<file path="config.mk">
export PLATFORM = ihp-sg13g2
export DESIGN_NAME = time_set_controller_flat
export DESIGN_NICKNAME = d
export VERILOG_FILES = /design/src/rtl/time_set_if.sv /design/src/rtl/time_set_controller.sv /design/src/flat_wrapper.sv
export SDC_FILE = /design/constraint.sdc
export NUM_CORES = 1
export LEC_CHECK = 0
export BUFFER_PORTS_ARGS = -buffer_cell sg13g2_buf_2
export CAP_MARGIN = 20
export CORE_MARGIN = 20
export CORE_UTILIZATION = 64
export DETAILED_ROUTE_END_ITERATION = 7
export GPL_TIMING_DRIVEN = 0
export MAX_ROUTING_LAYER = Metal4
export PLACE_DENSITY = 0.94
export SLEW_MARGIN = 30
export SYNTH_ARGS = -nofsm -noshare
export SYNTH_HDL_FRONTEND = slang
export SYNTH_SLANG_ARGS = --single-unit
</file>
<file path="constraint.sdc">
create_clock -name clk -period 2.3 [get_ports clk]
set_clock_uncertainty 0.15 [all_clocks]
set_input_delay 0.115 -clock clk [delete_from_list [all_inputs] [get_ports clk]]
set_output_delay 0.115 -clock clk [all_outputs]
set_load 0.005 [all_outputs]
</file>
<file path="src/rtl/time_set_if.sv">
// Key/tick inputs and set-mode outputs exchanged between the keypad/tick source
// and the time-set sequencer.
interface time_set_if;
  logic       sec_tick;
  logic       mode_n;
  logic       add_n;
  logic       deduct_n;
  logic       run_en;
  logic [1:0] sel;
  logic       inc_hr;
  logic       dec_hr;
  logic       inc_min;
  logic       dec_min;
  logic       clr_sec;
  logic       blink;

  modport master (
    output sec_tick, mode_n, add_n, deduct_n,
    input  run_en, sel, inc_hr, dec_hr, inc_min, dec_min, clr_sec, blink
  );

  modport slave (
    input  sec_tick, mode_n, add_n, deduct_n,
    output run_en, sel, inc_hr, dec_hr, inc_min, dec_min, clr_sec, blink
  );
endinterface

</file>
<file path="src/rtl/time_set_controller.sv">
// Mode/set sequencer for the h/m/s clock: key debounce, RUN/SET_HR/SET_MIN/SET_SEC
// stepping, inc/dec/clear strobes with auto-repeat, set timeout and field blink.
module time_set_controller #(
  parameter int unsigned DEBOUNCE_CYC  = 20,
  parameter int unsigned REPEAT_START  = 200,
  parameter int unsigned REPEAT_PERIOD = 50,
  parameter int unsigned TIMEOUT_S     = 30
) (
  input logic        clk,
  input logic        rst_n,
  time_set_if.slave  bus
);

  localparam int unsigned NKEY     = 3;
  localparam int unsigned KEY_MODE = 0;
  localparam int unsigned KEY_ADD  = 1;
  localparam int unsigned KEY_DED  = 2;
  localparam int unsigned DB_W     = $clog2(DEBOUNCE_CYC + 1);
  localparam int unsigned RP_MAX   = (REPEAT_START > REPEAT_PERIOD) ? REPEAT_START : REPEAT_PERIOD;
  localparam int unsigned RP_W     = $clog2(RP_MAX + 1);
  localparam int unsigned TO_W     = $clog2(TIMEOUT_S + 1);

  typedef enum logic [1:0] {
    RUN     = 2'd0,
    SET_HR  = 2'd1,
    SET_MIN = 2'd2,
    SET_SEC = 2'd3
  } state_t;

  state_t state, state_next;

  logic [NKEY-1:0] raw_c;
  logic [NKEY-1:0] sync1, sync2, lvl, lvl_q;
  logic [DB_W-1:0] db_cnt [NKEY];

  logic            rep_on, rep_key, rep_first;
  logic [RP_W-1:0] rep_cnt;
  logic [TO_W-1:0] to_cnt;

  logic       run_en_d, blink_d, strobe_d;
  logic [1:0] sel_d;
  logic       inc_hr_d, dec_hr_d, inc_min_d, dec_min_d, clr_sec_d;

  assign raw_c = {bus.deduct_n, bus.add_n, bus.mode_n};

  // Two-flop synchronizer, then a level only flips after DEBOUNCE_CYC equal samples.
  always_ff @(posedge clk or negedge rst_n) begin
    if (!rst_n) begin
      sync1 <= '1;
      sync2 <= '1;
      lvl   <= '1;
      lvl_q <= '1;
      for (int i = 0; i < NKEY; i++) db_cnt[i] <= '0;
    end else begin
      sync1 <= raw_c;
      sync2 <= sync1;
      lvl_q <= lvl;
      for (int i = 0; i < NKEY; i++) begin
        if (sync2[i] == lvl[i]) begin
          db_cnt[i] <= '0;
        end else if (db_cnt[i] == DB_W'(DEBOUNCE_CYC - 1)) begin
          lvl[i]    <= sync2[i];
          db_cnt[i] <= '0;
        end else begin
          db_cnt[i] <= db_cnt[i] + DB_W'(1);
        end
      end
    end
  end

  logic [NKEY-1:0] press_c;
  logic mode_p, add_acc, ded_acc, add_low, ded_low, both_low, key_low;
  logic rep_fire_c, timeout_c, set_adj_c;

  assign press_c    = lvl_q & ~lvl;
  assign mode_p     = press_c[KEY_MODE];
  // Simultaneous add+deduct presses cancel each other.
  assign add_acc    = press_c[KEY_ADD] & ~press_c[KEY_DED];
  assign ded_acc    = press_c[KEY_DED] & ~press_c[KEY_ADD];
  assign add_low    = ~lvl[KEY_ADD];
  assign ded_low    = ~lvl[KEY_DED];
  assign both_low   = add_low & ded_low;
  assign key_low    = rep_key ? ded_low : add_low;
  assign set_adj_c  = (state == SET_HR) || (state == SET_MIN);
  assign timeout_c  = (state != RUN) && (to_cnt == TO_W'(TIMEOUT_S));
  assign rep_fire_c = rep_on && key_low && !both_low &&
                      (rep_cnt == (rep_first ? RP_W'(REPEAT_START - 1) : RP_W'(REPEAT_PERIOD - 1)));

  // State register
  always_ff @(posedge clk or negedge rst_n) begin
    if (!rst_n) state <= RUN;
    else        state <= state_next;
  end

  // Next state: mode press advances, timeout falls back to RUN
  always_comb begin
    state_next = state;
    case (state)
      RUN:     if (mode_p) state_next = SET_HR;
      SET_HR:  if (mode_p) state_next = SET_MIN; else if (timeout_c) state_next = RUN;
      SET_MIN: if (mode_p) state_next = SET_SEC; else if (timeout_c) state_next = RUN;
      SET_SEC: if (mode_p || timeout_c) state_next = RUN;
      default: state_next = RUN;
    endcase
  end

  // Output decode: next values of the registered outputs
  always_comb begin
    inc_hr_d  = 1'b0;
    dec_hr_d  = 1'b0;
    inc_min_d = 1'b0;
    dec_min_d = 1'b0;
    clr_sec_d = 1'b0;
    run_en_d  = (state_next == RUN);
    sel_d     = state_next;
    if (!mode_p && !timeout_c) begin
      case (state)
        SET_HR: begin
          inc_hr_d = add_acc | (rep_fire_c & ~rep_key);
          dec_hr_d = ded_acc | (rep_fire_c &  rep_key);
        end
        SET_MIN: begin
          inc_min_d = add_acc | (rep_fire_c & ~rep_key);
          dec_min_d = ded_acc | (rep_fire_c &  rep_key);
        end
        SET_SEC: clr_sec_d = add_acc | ded_acc;
        default: ;
      endcase
    end
    strobe_d = inc_hr_d | dec_hr_d | inc_min_d | dec_min_d | clr_sec_d;
    if ((state_next == RUN) || (state_next != state) || strobe_d) blink_d = 1'b0;
    else if (bus.sec_tick)                                        blink_d = ~bus.blink;
    else                                                          blink_d = bus.blink;
  end

  always_ff @(posedge clk or negedge rst_n) begin
    if (!rst_n) begin
      bus.run_en  <= 1'b1;
      bus.sel     <= 2'd0;
      bus.inc_hr  <= 1'b0;
      bus.dec_hr  <= 1'b0;
      bus.inc_min <= 1'b0;
      bus.dec_min <= 1'b0;
      bus.clr_sec <= 1'b0;
      bus.blink   <= 1'b0;
    end else begin
      bus.run_en  <= run_en_d;
      bus.sel     <= sel_d;
      bus.inc_hr  <= inc_hr_d;
      bus.dec_hr  <= dec_hr_d;
      bus.inc_min <= inc_min_d;
      bus.dec_min <= dec_min_d;
      bus.clr_sec <= clr_sec_d;
      bus.blink   <= blink_d;
    end
  end

  // Timeout and auto-repeat bookkeeping; any state change cancels repeat.
  always_ff @(posedge clk or negedge rst_n) begin
    if (!rst_n) begin
      to_cnt    <= '0;
      rep_on    <= 1'b0;
      rep_key   <= 1'b0;
      rep_first <= 1'b0;
      rep_cnt   <= '0;
    end else begin
      if ((state_next != state) || strobe_d)
        to_cnt <= '0;
      else if (bus.sec_tick && (state != RUN) && (to_cnt != TO_W'(TIMEOUT_S)))
        to_cnt <= to_cnt + TO_W'(1);

      if (state_next != state) begin
        rep_on <= 1'b0;
      end else if (set_adj_c && (add_acc || ded_acc)) begin
        rep_on    <= 1'b1;
        rep_key   <= ded_acc;
        rep_first <= 1'b1;
        rep_cnt   <= '0;
      end else if (rep_on) begin
        if (!key_low) begin
          rep_on <= 1'b0;
        end else if (!both_low) begin
          if (rep_fire_c) begin
            rep_cnt   <= '0;
            rep_first <= 1'b0;
          end else begin
            rep_cnt <= rep_cnt + RP_W'(1);
          end
        end
      end
    end
  end

endmodule
</file>
<file path="src/flat_wrapper.sv">
// flat-port wrapper written by rule: the top's interface ports become plain ports
module time_set_controller_flat 
#(
  parameter int unsigned DEBOUNCE_CYC  = 20,
  parameter int unsigned REPEAT_START  = 200,
  parameter int unsigned REPEAT_PERIOD = 50,
  parameter int unsigned TIMEOUT_S     = 30
)
  (clk, rst_n, bus_sec_tick, bus_mode_n, bus_add_n, bus_deduct_n, bus_run_en, bus_sel, bus_inc_hr, bus_dec_hr, bus_inc_min, bus_dec_min, bus_clr_sec, bus_blink);
  time_set_if bus_i ();
  input logic clk;
  input logic rst_n;
  input wire logic [$bits(bus_i.sec_tick)-1:0] bus_sec_tick;
  input wire logic [$bits(bus_i.mode_n)-1:0] bus_mode_n;
  input wire logic [$bits(bus_i.add_n)-1:0] bus_add_n;
  input wire logic [$bits(bus_i.deduct_n)-1:0] bus_deduct_n;
  output wire logic [$bits(bus_i.run_en)-1:0] bus_run_en;
  output wire logic [$bits(bus_i.sel)-1:0] bus_sel;
  output wire logic [$bits(bus_i.inc_hr)-1:0] bus_inc_hr;
  output wire logic [$bits(bus_i.dec_hr)-1:0] bus_dec_hr;
  output wire logic [$bits(bus_i.inc_min)-1:0] bus_inc_min;
  output wire logic [$bits(bus_i.dec_min)-1:0] bus_dec_min;
  output wire logic [$bits(bus_i.clr_sec)-1:0] bus_clr_sec;
  output wire logic [$bits(bus_i.blink)-1:0] bus_blink;
  assign bus_i.sec_tick = bus_sec_tick;
  assign bus_i.mode_n = bus_mode_n;
  assign bus_i.add_n = bus_add_n;
  assign bus_i.deduct_n = bus_deduct_n;
  assign bus_run_en = bus_i.run_en;
  assign bus_sel = bus_i.sel;
  assign bus_inc_hr = bus_i.inc_hr;
  assign bus_dec_hr = bus_i.dec_hr;
  assign bus_inc_min = bus_i.inc_min;
  assign bus_dec_min = bus_i.dec_min;
  assign bus_clr_sec = bus_i.clr_sec;
  assign bus_blink = bus_i.blink;
  time_set_controller #(.DEBOUNCE_CYC(DEBOUNCE_CYC), .REPEAT_START(REPEAT_START), .REPEAT_PERIOD(REPEAT_PERIOD), .TIMEOUT_S(TIMEOUT_S)) u_core (.clk(clk), .rst_n(rst_n), .bus(bus_i));
endmodule
</file>
# Yosys cells after proc, flatten, opt, wreduce, memory -nomap -nowiden
# Index checks and enable logic that the tools add are counted.
word_totals:
  ff_bits: 52
  out_inout_bits: 9
op_classes:
  n_eq_ne: 14
  n_addsub: 5
  muxes: 42
  reduce_logical: 31
  bitwise_logic: 24
op_table:
  columns: ["operator", "count"]
  rows:
  - ["8-bit two-way mux", 6]
  - ["5-bit two-way mux", 8]
  - ["1-bit two-way mux", 22]
  - ["5-bit by 1-bit adder with 5-bit output (second input constant)", 4]
  - ["5-bit == test (second input constant)", 4]
  - ["2-bit nonzero test", 6]
  - ["2-bit two-way mux", 5]
  - ["1-bit inverter", 10]
  - ["8-bit by 1-bit adder with 8-bit output (second input constant)", 1]
  - ["8-bit == test", 1]
  - ["1-bit logical AND", 8]
  - ["2-bit one-hot mux with 4 select lines", 1]
  - ["2-bit AND reduction", 4]
  - ["1-bit OR", 7]
  - ["1-bit logical OR", 6]
  - ["1-bit bitwise AND", 5]
  - ["5-bit inequality test (second input constant)", 1]
  - ["5-bit AND reduction", 1]
  - ["2-bit == test (second input constant)", 2]
  - ["2-bit zero test", 2]
  - ["4-bit AND reduction", 1]
  - ["3-bit bitwise AND", 1]
  - ["1-bit == test", 3]
  - ["1-bit zero test", 3]
  - ["other kinds (4)", 4]

# Logic depth before layout (Yosys ltp)
# Gate-level depths: netlist (run 1).
logic_depth:
  depth_word: 15
  mapped_depth: 8
  ltp_nobuf: 6

# Worst setup path after synthesis (run 1)
# No wires, ideal clock.
synth_timing:
  path_type: "register to register"
  startpoint: "register u_core.lvl[1]"
  endpoint: "register, netlist name u_core.bus.blink"
  required_ns: 2.031
  setup_slack_ns: 0.859
  arrival_time_ns: 1.171
  path_buffers: 0
  synth_period_minus_slack_ns: 1.441
  setup_time_ns: 0.119
  stages_incl_launch_ff: 7
  path_cell_list: "dfrbpq_1 -> nor2b_2 -> xor2_1 -> nand2_1 -> a21o_1 -> a221oi_1 -> and3_1"
synth_between:
  elab_chain_cells: 15
  word_cells_on_any_way: 34
  cone_classes: "mux (12); bitwise (16); reduce/logical (6)"
synth_lines:
  columns: ["element", "line", "text"]
  rows:
  - ["start: declaration", "time_set_controller.sv:33", "logic [NKEY-1:0] sync1, sync2, lvl, lvl_q;"]
  - ["start signal: indexed assignment", "time_set_controller.sv:62", "lvl[i] <= sync2[i];"]
  - ["1-bit inverter", "time_set_controller.sv:80", "assign add_low = ~lvl[KEY_ADD];"]
  - ["1-bit two-way mux or 1-bit bitwise AND (tied branches)", "time_set_controller.sv:83, time_set_controller.sv:82", null]
  - ["1-bit logical AND or 1-bit zero test (tied branches)", "time_set_controller.sv:86", "assign rep_fire_c = rep_on && key_low && !both_low &&"]
  - ["1-bit logical AND (2 in series)", "time_set_controller.sv:86", null]
  - ["1-bit bitwise AND (on tied branches)", null, null]
  - ["1-bit OR (on tied branches)", null, null]
  - ["1-bit two-way mux", "time_set_controller.sv:117", "case (state)"]
  - ["1-bit two-way mux", "time_set_controller.sv:116", "if (!mode_p && !timeout_c) begin"]
  - ["1-bit OR (3 in series)", "time_set_controller.sv:130", "strobe_d = inc_hr_d | dec_hr_d | inc_min_d | dec_min_d | clr_sec_d;"]
  - ["1-bit OR (*)", "time_set_controller.sv:130", null]
  - ["1-bit logical OR (*)", "time_set_controller.sv:131", "if ((state_next == RUN) || (state_next != state) || strobe_d) blink_d = 1'b0;"]
  - ["1-bit two-way mux or 2-bit nonzero test (tied branches)", null, null]
# Mark *: on every way between the ends. The rest lies on a longest branch, timed or not.
# A chain may end at the register's enable or synchronous reset.

# Final worst setup path (run 1)
layout_timing:
  startpoint: "register u_core.to_cnt[1]"
  endpoint: "register u_core.rep_cnt[3]"
layout_between:
  elab_chain_cells: 8
  word_cells_on_any_way: 11
  cone_classes: "eq/ne (2); mux (5); bitwise (1); reduce/logical (3)"
layout_lines:
  columns: ["element", "line", "text"]
  rows:
  - ["start: declaration", "time_set_controller.sv:38", "logic [TO_W-1:0] to_cnt;"]
  - ["start signal: assignment", "time_set_controller.sv:170", "to_cnt <= to_cnt + TO_W'(1);"]
  - ["5-bit == test (*)", "time_set_controller.sv:85", "assign timeout_c = (state != RUN) && (to_cnt == TO_W'(TIMEOUT_S));"]
  - ["1-bit logical AND (*)", "time_set_controller.sv:85", null]
  - ["2-bit two-way mux or 1-bit logical OR (tied branches)", "time_set_controller.sv:100, time_set_controller.sv:101, time_set_controller.sv:102", null]
  - ["2-bit two-way mux (on tied branches)", "time_set_controller.sv:101, time_set_controller.sv:100, time_set_controller.sv:102", null]
  - ["2-bit one-hot mux with 4 select lines (*)", "time_set_controller.sv:98", "case (state)"]
  - ["2-bit inequality test (*)", "time_set_controller.sv:172", "if (state_next != state) begin"]
  - ["1-bit inverter (no source line) (*)", null, null]
  - ["4-bit AND reduction (no source line) (*)", null, null]
  - ["end signal: assignment", "time_set_controller.sv:187", "rep_cnt <= rep_cnt + RP_W'(1);"]
  - ["end: declaration", "time_set_controller.sv:37", "logic [RP_W-1:0] rep_cnt;"]
# Marks and branches as above.

==> results.sh, run 1 <==
export IMPL_final_net_count=302
export IMPL_drive_above_1_share_pct=9.40
export IMPL_synth_simple_gate_area_share_pct=22.7
export IMPL_grtUsageTotal_pct=8.29
export IMPL_layout_common_cells="dfrbpq_1 (52), nor2_1 (29), o21ai_1 (20)"
export IMPL_coreArea_sq_um=6590
export IMPL_synth_nets=259
export IMPL_ios=15
export IMPL_clockRootBuffer="buf_4"
export IMPL_p_leak_nw=134
export IMPL_start_util_pct=67.5
export IMPL_slew_violations=0
export IMPL_metal2_length_um=3230
export IMPL_worstReg2RegEnd="u_core.rep_cnt[3]$_DFFE_PN0P_"
export IMPL_wirelength_um=6230
export IMPL_ys_seq_elements=52
export IMPL_antennaDiodeCount=0
export IMPL_wl_metal3_um=2570
export IMPL_die_h_um=123
export IMPL_avgSynthCellArea_sq_um=17.6
export IMPL_synth_mux_area_share_pct=2.08
export IMPL_fin_crit_sh_pct=77.6
export IMPL_drv_fanout=0
export IMPL_outcome="completed"
export IMPL_synth_compound_area_share_pct=9.83
export IMPL_synthToLayoutAreaGrowth_pct=10.0
export IMPL_postCtsSetupBuffers=0
export IMPL_p_sw_mw=0.219
export IMPL_required_ps=2250
export IMPL_numCtsBuffers=9
export IMPL_power_density_nw_per_um2=330
export IMPL_cp_arrival_ps=1740
export IMPL_io_buffers=14
export IMPL_cts_tree="built"
export IMPL_stdcell_area_sq_um=4900
export IMPL_drcViolationCount=0
export IMPL_cts_sinks=52
export IMPL_fin_crit_ps=1780
export IMPL_ir_drop_v=0.00283
export IMPL_die_w_um=123
export IMPL_relSlewSlack_pct=87.1
export IMPL_rsz0062_at_grt="false"
export IMPL_setup_violations=0
export IMPL_place_area_sq_um=4680
export IMPL_cp_end_kind="register"
export IMPL_ys_seq_area_share_pct=57.3
export IMPL_power_share_sequential_pct=76.8
export IMPL_synth_comb_area_leader="simple AND/OR/NAND/NOR gates"
export IMPL_metal4_length_um=439
export IMPL_grt_pass1_wl_um=10300
export IMPL_dp_hpwl_um=4700
export IMPL_first_iter_violations=112
export IMPL_h_tree_depth=3
export IMPL_synth_xor_area_share_pct=5.22
export IMPL_final_core_util_pct=74.3
export IMPL_critical_path_class="register to register"
export IMPL_clockPowerShare_pct=20.8
export IMPL_cts_resized=0
export IMPL_dieArea_sq_um=15200
export IMPL_viasPerCell=6.40
export IMPL_grt_overflow_total=0
export IMPL_setup_tns_ps=0
export IMPL_reg2reg_slack_ps=520
export IMPL_maxCapViolations=0
export IMPL_synthDistinctLibCells=28
export IMPL_start_kind="register"
export IMPL_clock_latency_ps=230
export IMPL_switching_share_pct=13.5
export IMPL_power_internal_mw=1.40
export IMPL_antenna_found_initial=0
export IMPL_rr_worst_depth=10
export IMPL_power_frac_comb_pct=2.4
export IMPL_hold_viol=0
export IMPL_ctsHoldBuffers=4
export IMPL_postRouteAntennaNets=0
export IMPL_routed_top_layer="Metal4"
export IMPL_clockBufferDepth=2
export IMPL_via_count=1906
export IMPL_synthCells=253
export IMPL_layout_commonest_cell="dfrbpq_1"
export IMPL_critical_path_max_fanout=8
export IMPL_rows=21
export IMPL_tap_cells=0
export IMPL_grt_pass1_vias=1817
export IMPL_syn_cell_area_sq_um=4450
export IMPL_grt_max_degree=9
export IMPL_yosys_warnings=1
export IMPL_fmax_mhz=560
export IMPL_place_gp_congestion=0.603
export IMPL_min_path_type="primary input to asynchronous set/reset pin"
export IMPL_r2r_start="u_core.to_cnt[1]$_DFFE_PN0P_"
export IMPL_drtPass1Iterations=4
export IMPL_worstMarginPinSlew_ps=324
export IMPL_clk_pin_slew_ps=50
export IMPL_post_drt_wl_per_cell_um=20.9
-- worst max path at each step --
| stage | startpoint | end |
|---|---|---|
| 4_1_cts | u_core.to_cnt[1]$_DFFE_PN0P_ | u_core.rep_cnt[3]$_DFFE_PN0P_ |
| 5_1_grt | u_core.to_cnt[1]$_DFFE_PN0P_ | u_core.rep_cnt[3]$_DFFE_PN0P_ |
| 3_5_place_dp | u_core.to_cnt[1]$_DFFE_PN0P_ | u_core.rep_cnt[3]$_DFFE_PN0P_ |
| 6_report | u_core.to_cnt[1]$_DFFE_PN0P_ | u_core.rep_cnt[3]$_DFFE_PN0P_ |
| 3_3_place_gp | u_core.lvl[1]$_DFFE_PN1P_ | u_core.bus.blink$_DFFE_PN0P_ |
| 2_1_floorplan | u_core.lvl[1]$_DFFE_PN1P_ | u_core.bus.blink$_DFFE_PN0P_ |
-- metrics by stage --
stage | setup slack [ps] | total power, mW | std cells | hold WS (ps)
6_report | 515 | 1.62 | 298 | 29.3
5_1_grt | 355 | 1.67 | 298 | 25.1
3_3_place_gp | 674 | 1.29 | 267 | 33.8
4_1_cts | 508 | 1.63 | 298 | 25.2
2_1_floorplan | 859 | 1.27 | 253 | 15.8
3_5_place_dp | 520 | 1.29 | 281 | 34.2
-- state kept, by name, indices dropped and copies added, names as in the netlist, 2 cells and up --
| signal | count |
|---|---|
| u_core.sync2 | 3 |
| u_core.sync1 | 3 |
| u_core.state | 2 |
| u_core.lvl | 3 |
| u_core.to_cnt | 5 |
| u_core.lvl_q | 3 |
| u_core.rep_cnt | 8 |
| u_core.db_cnt | 15 |
-- power by group through the flow --
stage                     Sequential (mW)  Combinational, mW  Clock, mW
after floorplan                      1.26             0.0133          0
after global placement               1.26             0.0287          0
after detailed placement             1.26             0.0344          0
after CTS                            1.24             0.0388      0.351
after global routing                 1.24             0.0428      0.383
final                                1.24             0.0380      0.337
-- per-layer routing --
layer | track usage [%] | vias to the layer above
Metal5 | - | -
Metal3 | 8.23 | 75
Metal1 | - | 992
Metal2 | 16.2 | 839
Metal4 | 0.461 | 0
-- cell usage after synthesis, drive strengths merged --
master / count / area share (%)
mux2: 5 / 2.1
and3: 3 / 0.86
o21ai: 20 / 4.1
nand2: 19 / 3.1
buf: 5 / 1.1
nor2: 29 / 4.7
nor2b: 9 / 1.9
nor3: 14 / 2.9
inv: 15 / 1.8
nand3: 7 / 1.4
xor2: 4 / 1.3
and2: 13 / 2.7
a21oi: 18 / 3.7
xnor2: 12 / 3.9
nand4: 3 / 0.73
a21o: 3 / 0.86
or2: 1 / 0.20
a221oi: 3 / 0.98
dfrbpq: 52 / 57
or3: 6 / 1.7
nand2b: 5 / 1.0
a22oi: 1 / 0.24
nor4: 5 / 1.2
nand3b: 1 / 0.29
-- layout make-up --
type | count | area (sq um)
buffer | 5 | 47.2
clock buffer | 9 | 131
clock inverter | 4 | 21.8
fill | 276 | 1700
inverter | 15 | 81.6
multi-input combinational | 181 | 1770
sequential | 52 | 2550
timing repair buffer | 32 | 294
-- critical path, stage by stage (launching register included) --
cell,delay [ps]
dfrbpq_1,210
nand2_1,100
nor3_1,170
buf_4,150
buf_1,150
inv_1,60
a221oi_1,190
buf_2,140
buf_1,150
o21ai_1,100
a21oi_1,90
-- kinds of logic (layout without fill, tap and decap cells) --
kind of cell | count (synthesis) | count (layout)
XOR/XNOR | 16 | 16
buffers and inverters | 20 | 65
flip-flops | 52 | 52
multiplexers | 5 | 5
AO/OA/AOI/OAI | 45 | 45
AND/OR/NAND/NOR | 115 | 115
(Power assumes the default switching activity.)
==> run 2: changes to the inputs <==
--- a/config.mk
+++ b/config.mk
@@ -8,11 +8,11 @@
 export BUFFER_PORTS_ARGS = -buffer_cell sg13g2_buf_2
 export CAP_MARGIN = 20
 export CORE_MARGIN = 20
-export CORE_UTILIZATION = 64
+export CORE_UTILIZATION = 59
 export DETAILED_ROUTE_END_ITERATION = 7
 export GPL_TIMING_DRIVEN = 0
 export MAX_ROUTING_LAYER = Metal4
-export PLACE_DENSITY = 0.94
+export PLACE_DENSITY = 0.88
 export SLEW_MARGIN = 30
 export SYNTH_ARGS = -nofsm -noshare
 export SYNTH_HDL_FRONTEND = slang
==> constraint.sdc (replaced) <==
create_clock -name clk -period 1.7 [get_ports clk]
set_clock_uncertainty 0.15 [all_clocks]
set_input_delay 0.085 -clock clk [delete_from_list [all_inputs] [get_ports clk]]
set_output_delay 0.085 -clock clk [all_outputs]
set_load 0.005 [all_outputs]
==> run 2 against run 1 <==
  * Global-route usage shrank 0.63 points
  * Via count shrank 3.7%
  * Largest cell class unchanged
  * Non-clock buffer count grew 5
==> results.sh, run 2 (synthesized netlist as in run 1, its figures left out) <==
export IMPL_die_h_um=127
export IMPL_slew_violations=0
export IMPL_antenna_found_initial=0
export IMPL_fmax_mhz=616
export IMPL_grt_pass1_vias=1790
export IMPL_rr_worst_depth=9
export IMPL_grtUsageTotal_pct=7.66
export IMPL_clk_pin_slew_ps=50
export IMPL_viasPerCell=6.06
export IMPL_grt_max_degree=9
export IMPL_die_w_um=127
export IMPL_maxCapViolations=0
export IMPL_drcViolationCount=0
export IMPL_fin_crit_ps=1620
export IMPL_dieArea_sq_um=16100
export IMPL_setup_violations=0
export IMPL_relSlewSlack_pct=87.2
export IMPL_min_path_cells=0
export IMPL_antennaDiodeCount=0
export IMPL_tap_cells=0
export IMPL_drv_fanout=0
export IMPL_clockBufferDepth=2
export IMPL_cp_end_kind="register"
export IMPL_ios=15
export IMPL_start_kind="register"
export IMPL_cp_arrival_ps=1580
export IMPL_wirelength_um=6080
export IMPL_coreArea_sq_um=7190
export IMPL_post_drt_wl_per_cell_um=20.1
export IMPL_ir_drop_v=0.00277
export IMPL_clockRootBuffer="buf_4"
export IMPL_clock_latency_ps=230
export IMPL_metal2_length_um=3370
export IMPL_numCtsBuffers=9
export IMPL_wl_metal3_um=2570
export IMPL_rows=22
export IMPL_grt_overflow_total=0
export IMPL_dp_hpwl_um=4440
export IMPL_hold_viol=0
export IMPL_layout_common_cells="dfrbpq_1 (51), nor2_1 (29), buf_2 (20), o21ai_1 (20)"
export IMPL_io_buffers=14
export IMPL_worstMarginPinSlew_ps=320
export IMPL_start_util_pct=61.9
export IMPL_min_path_type="register to register"
export IMPL_largest_reg_flops=15
export IMPL_top_regs="u_core.db_cnt (15), u_core.rep_cnt (8), u_core.to_cnt (5)"
export IMPL_first_iter_violations=57
export IMPL_power_density_nw_per_um2=441
export IMPL_required_ps=1660
export IMPL_timing_hold_ws_ps=47.0
export IMPL_critical_path_class="register to register"
export IMPL_cts_sinks=52
export IMPL_drtPass1Iterations=4
export IMPL_postRouteAntennaNets=0
export IMPL_metal4_length_um=143
export IMPL_cts_tree="built"
export IMPL_final_net_count=307
export IMPL_synthToLayoutAreaGrowth_pct=11.5
export IMPL_drive_above_1_share_pct=11.6
export IMPL_p_leak_nw=168
export IMPL_fin_crit_sh_pct=95.5
export IMPL_finalPower_mw=2.19
export IMPL_layout_commonest_cell="dfrbpq_1"
export IMPL_place_gp_congestion=0.572
export IMPL_grt_pass1_wl_um=10100
export IMPL_critical_path_max_fanout=8
export IMPL_outcome="completed"
export IMPL_h_tree_depth=3
export IMPL_via_count=1836
export IMPL_top_register="u_core.db_cnt"
run 2: cell types whose count changed in the layout (fill, tap and decap cells not counted), sizes merged:
cell and change:
buf +4, dlygate4sd3 +1
run 2: metrics by stage:
stage	util [%]	instance area (sq um)	setup WS, ps	TNS [ps]	cells
2_1_floorplan	-	4450	259	0	253
6_report	69.1	4960	76.5	0	303
5_1_grt	69.1	4960	-4.82	-4.82	303
3_5_place_dp	65.1	4680	-70.0	-295	281
4_1_cts	68.6	4930	4.83	0	301
3_3_place_gp	63.7	4580	70.2	0	267
run 2: layer usage:
layer   track usage [%]  part of all wire (%)
Metal2             14.7                    55
Metal3             8.14                    42
Metal4                0                   2.4
Metal5                -                     0
run 2: final cells by class:
| class | instances | area [sq um] |
|---|---|---|
| sequential | 52 | 2550 |
| clock inverter | 4 | 21.8 |
| multi-input combinational | 181 | 1790 |
| inverter | 15 | 81.6 |
| fill | 316 | 2220 |
| clock buffer | 9 | 131 |
| timing repair buffer | 37 | 347 |
| buffer | 5 | 47.2 |
run 2: critical path, stage by stage (launching register included):
cell and delay [ps]:
dfrbpq_1 240, nand2b_1 160, xor2_1 150, buf_1 120
o21ai_1 70, a221oi_1 200, buf_2 140, buf_2 120
o21ai_1 80, a21oi_1 70
run 2: path summary, 6_finish.rpt:
| kind | startpoint | end | slack (ps) |
|---|---|---|---|
| min | u_core.sync1[0]$_DFF_PN1_ | u_core.sync2[0]$_DFF_PN1_ | 50 |
| max reg2reg | u_core.lvl[2]$_DFFE_PN1P_ | u_core.rep_cnt[6]$_DFFE_PN0P_ | 80 |
| max in group asynchronous | rst_n | u_core.db_cnt[6]$_DFF_PN0_ | 480 |
| max | u_core.lvl[2]$_DFFE_PN1P_ | u_core.rep_cnt[6]$_DFFE_PN0P_ | 80 |
| min reg2reg | u_core.sync1[0]$_DFF_PN1_ | u_core.sync2[0]$_DFF_PN1_ | 50 |
| min in group asynchronous | rst_n | u_core.rep_first$_DFFE_PN0P_ | 370 |
run 2: what timing repair did:
action / CTS / global route
hold buffers: 4 / 1
hold endpoints to repair: 7 / 1
setup buffers: 3 / 1
setup endpoints to repair: 10 / 10
pin swaps: 0 / 1
gates resized for setup: 2 / 3
run 2: where the power goes:
| part | switching, mW | internal [mW] |
|---|---|---|
| Combinational | 0.0301 | 0.0222 |
| Clock | 0.251 | 0.202 |
| Sequential | 0.0121 | 1.67 |
| Total | 0.293 | 1.89 |
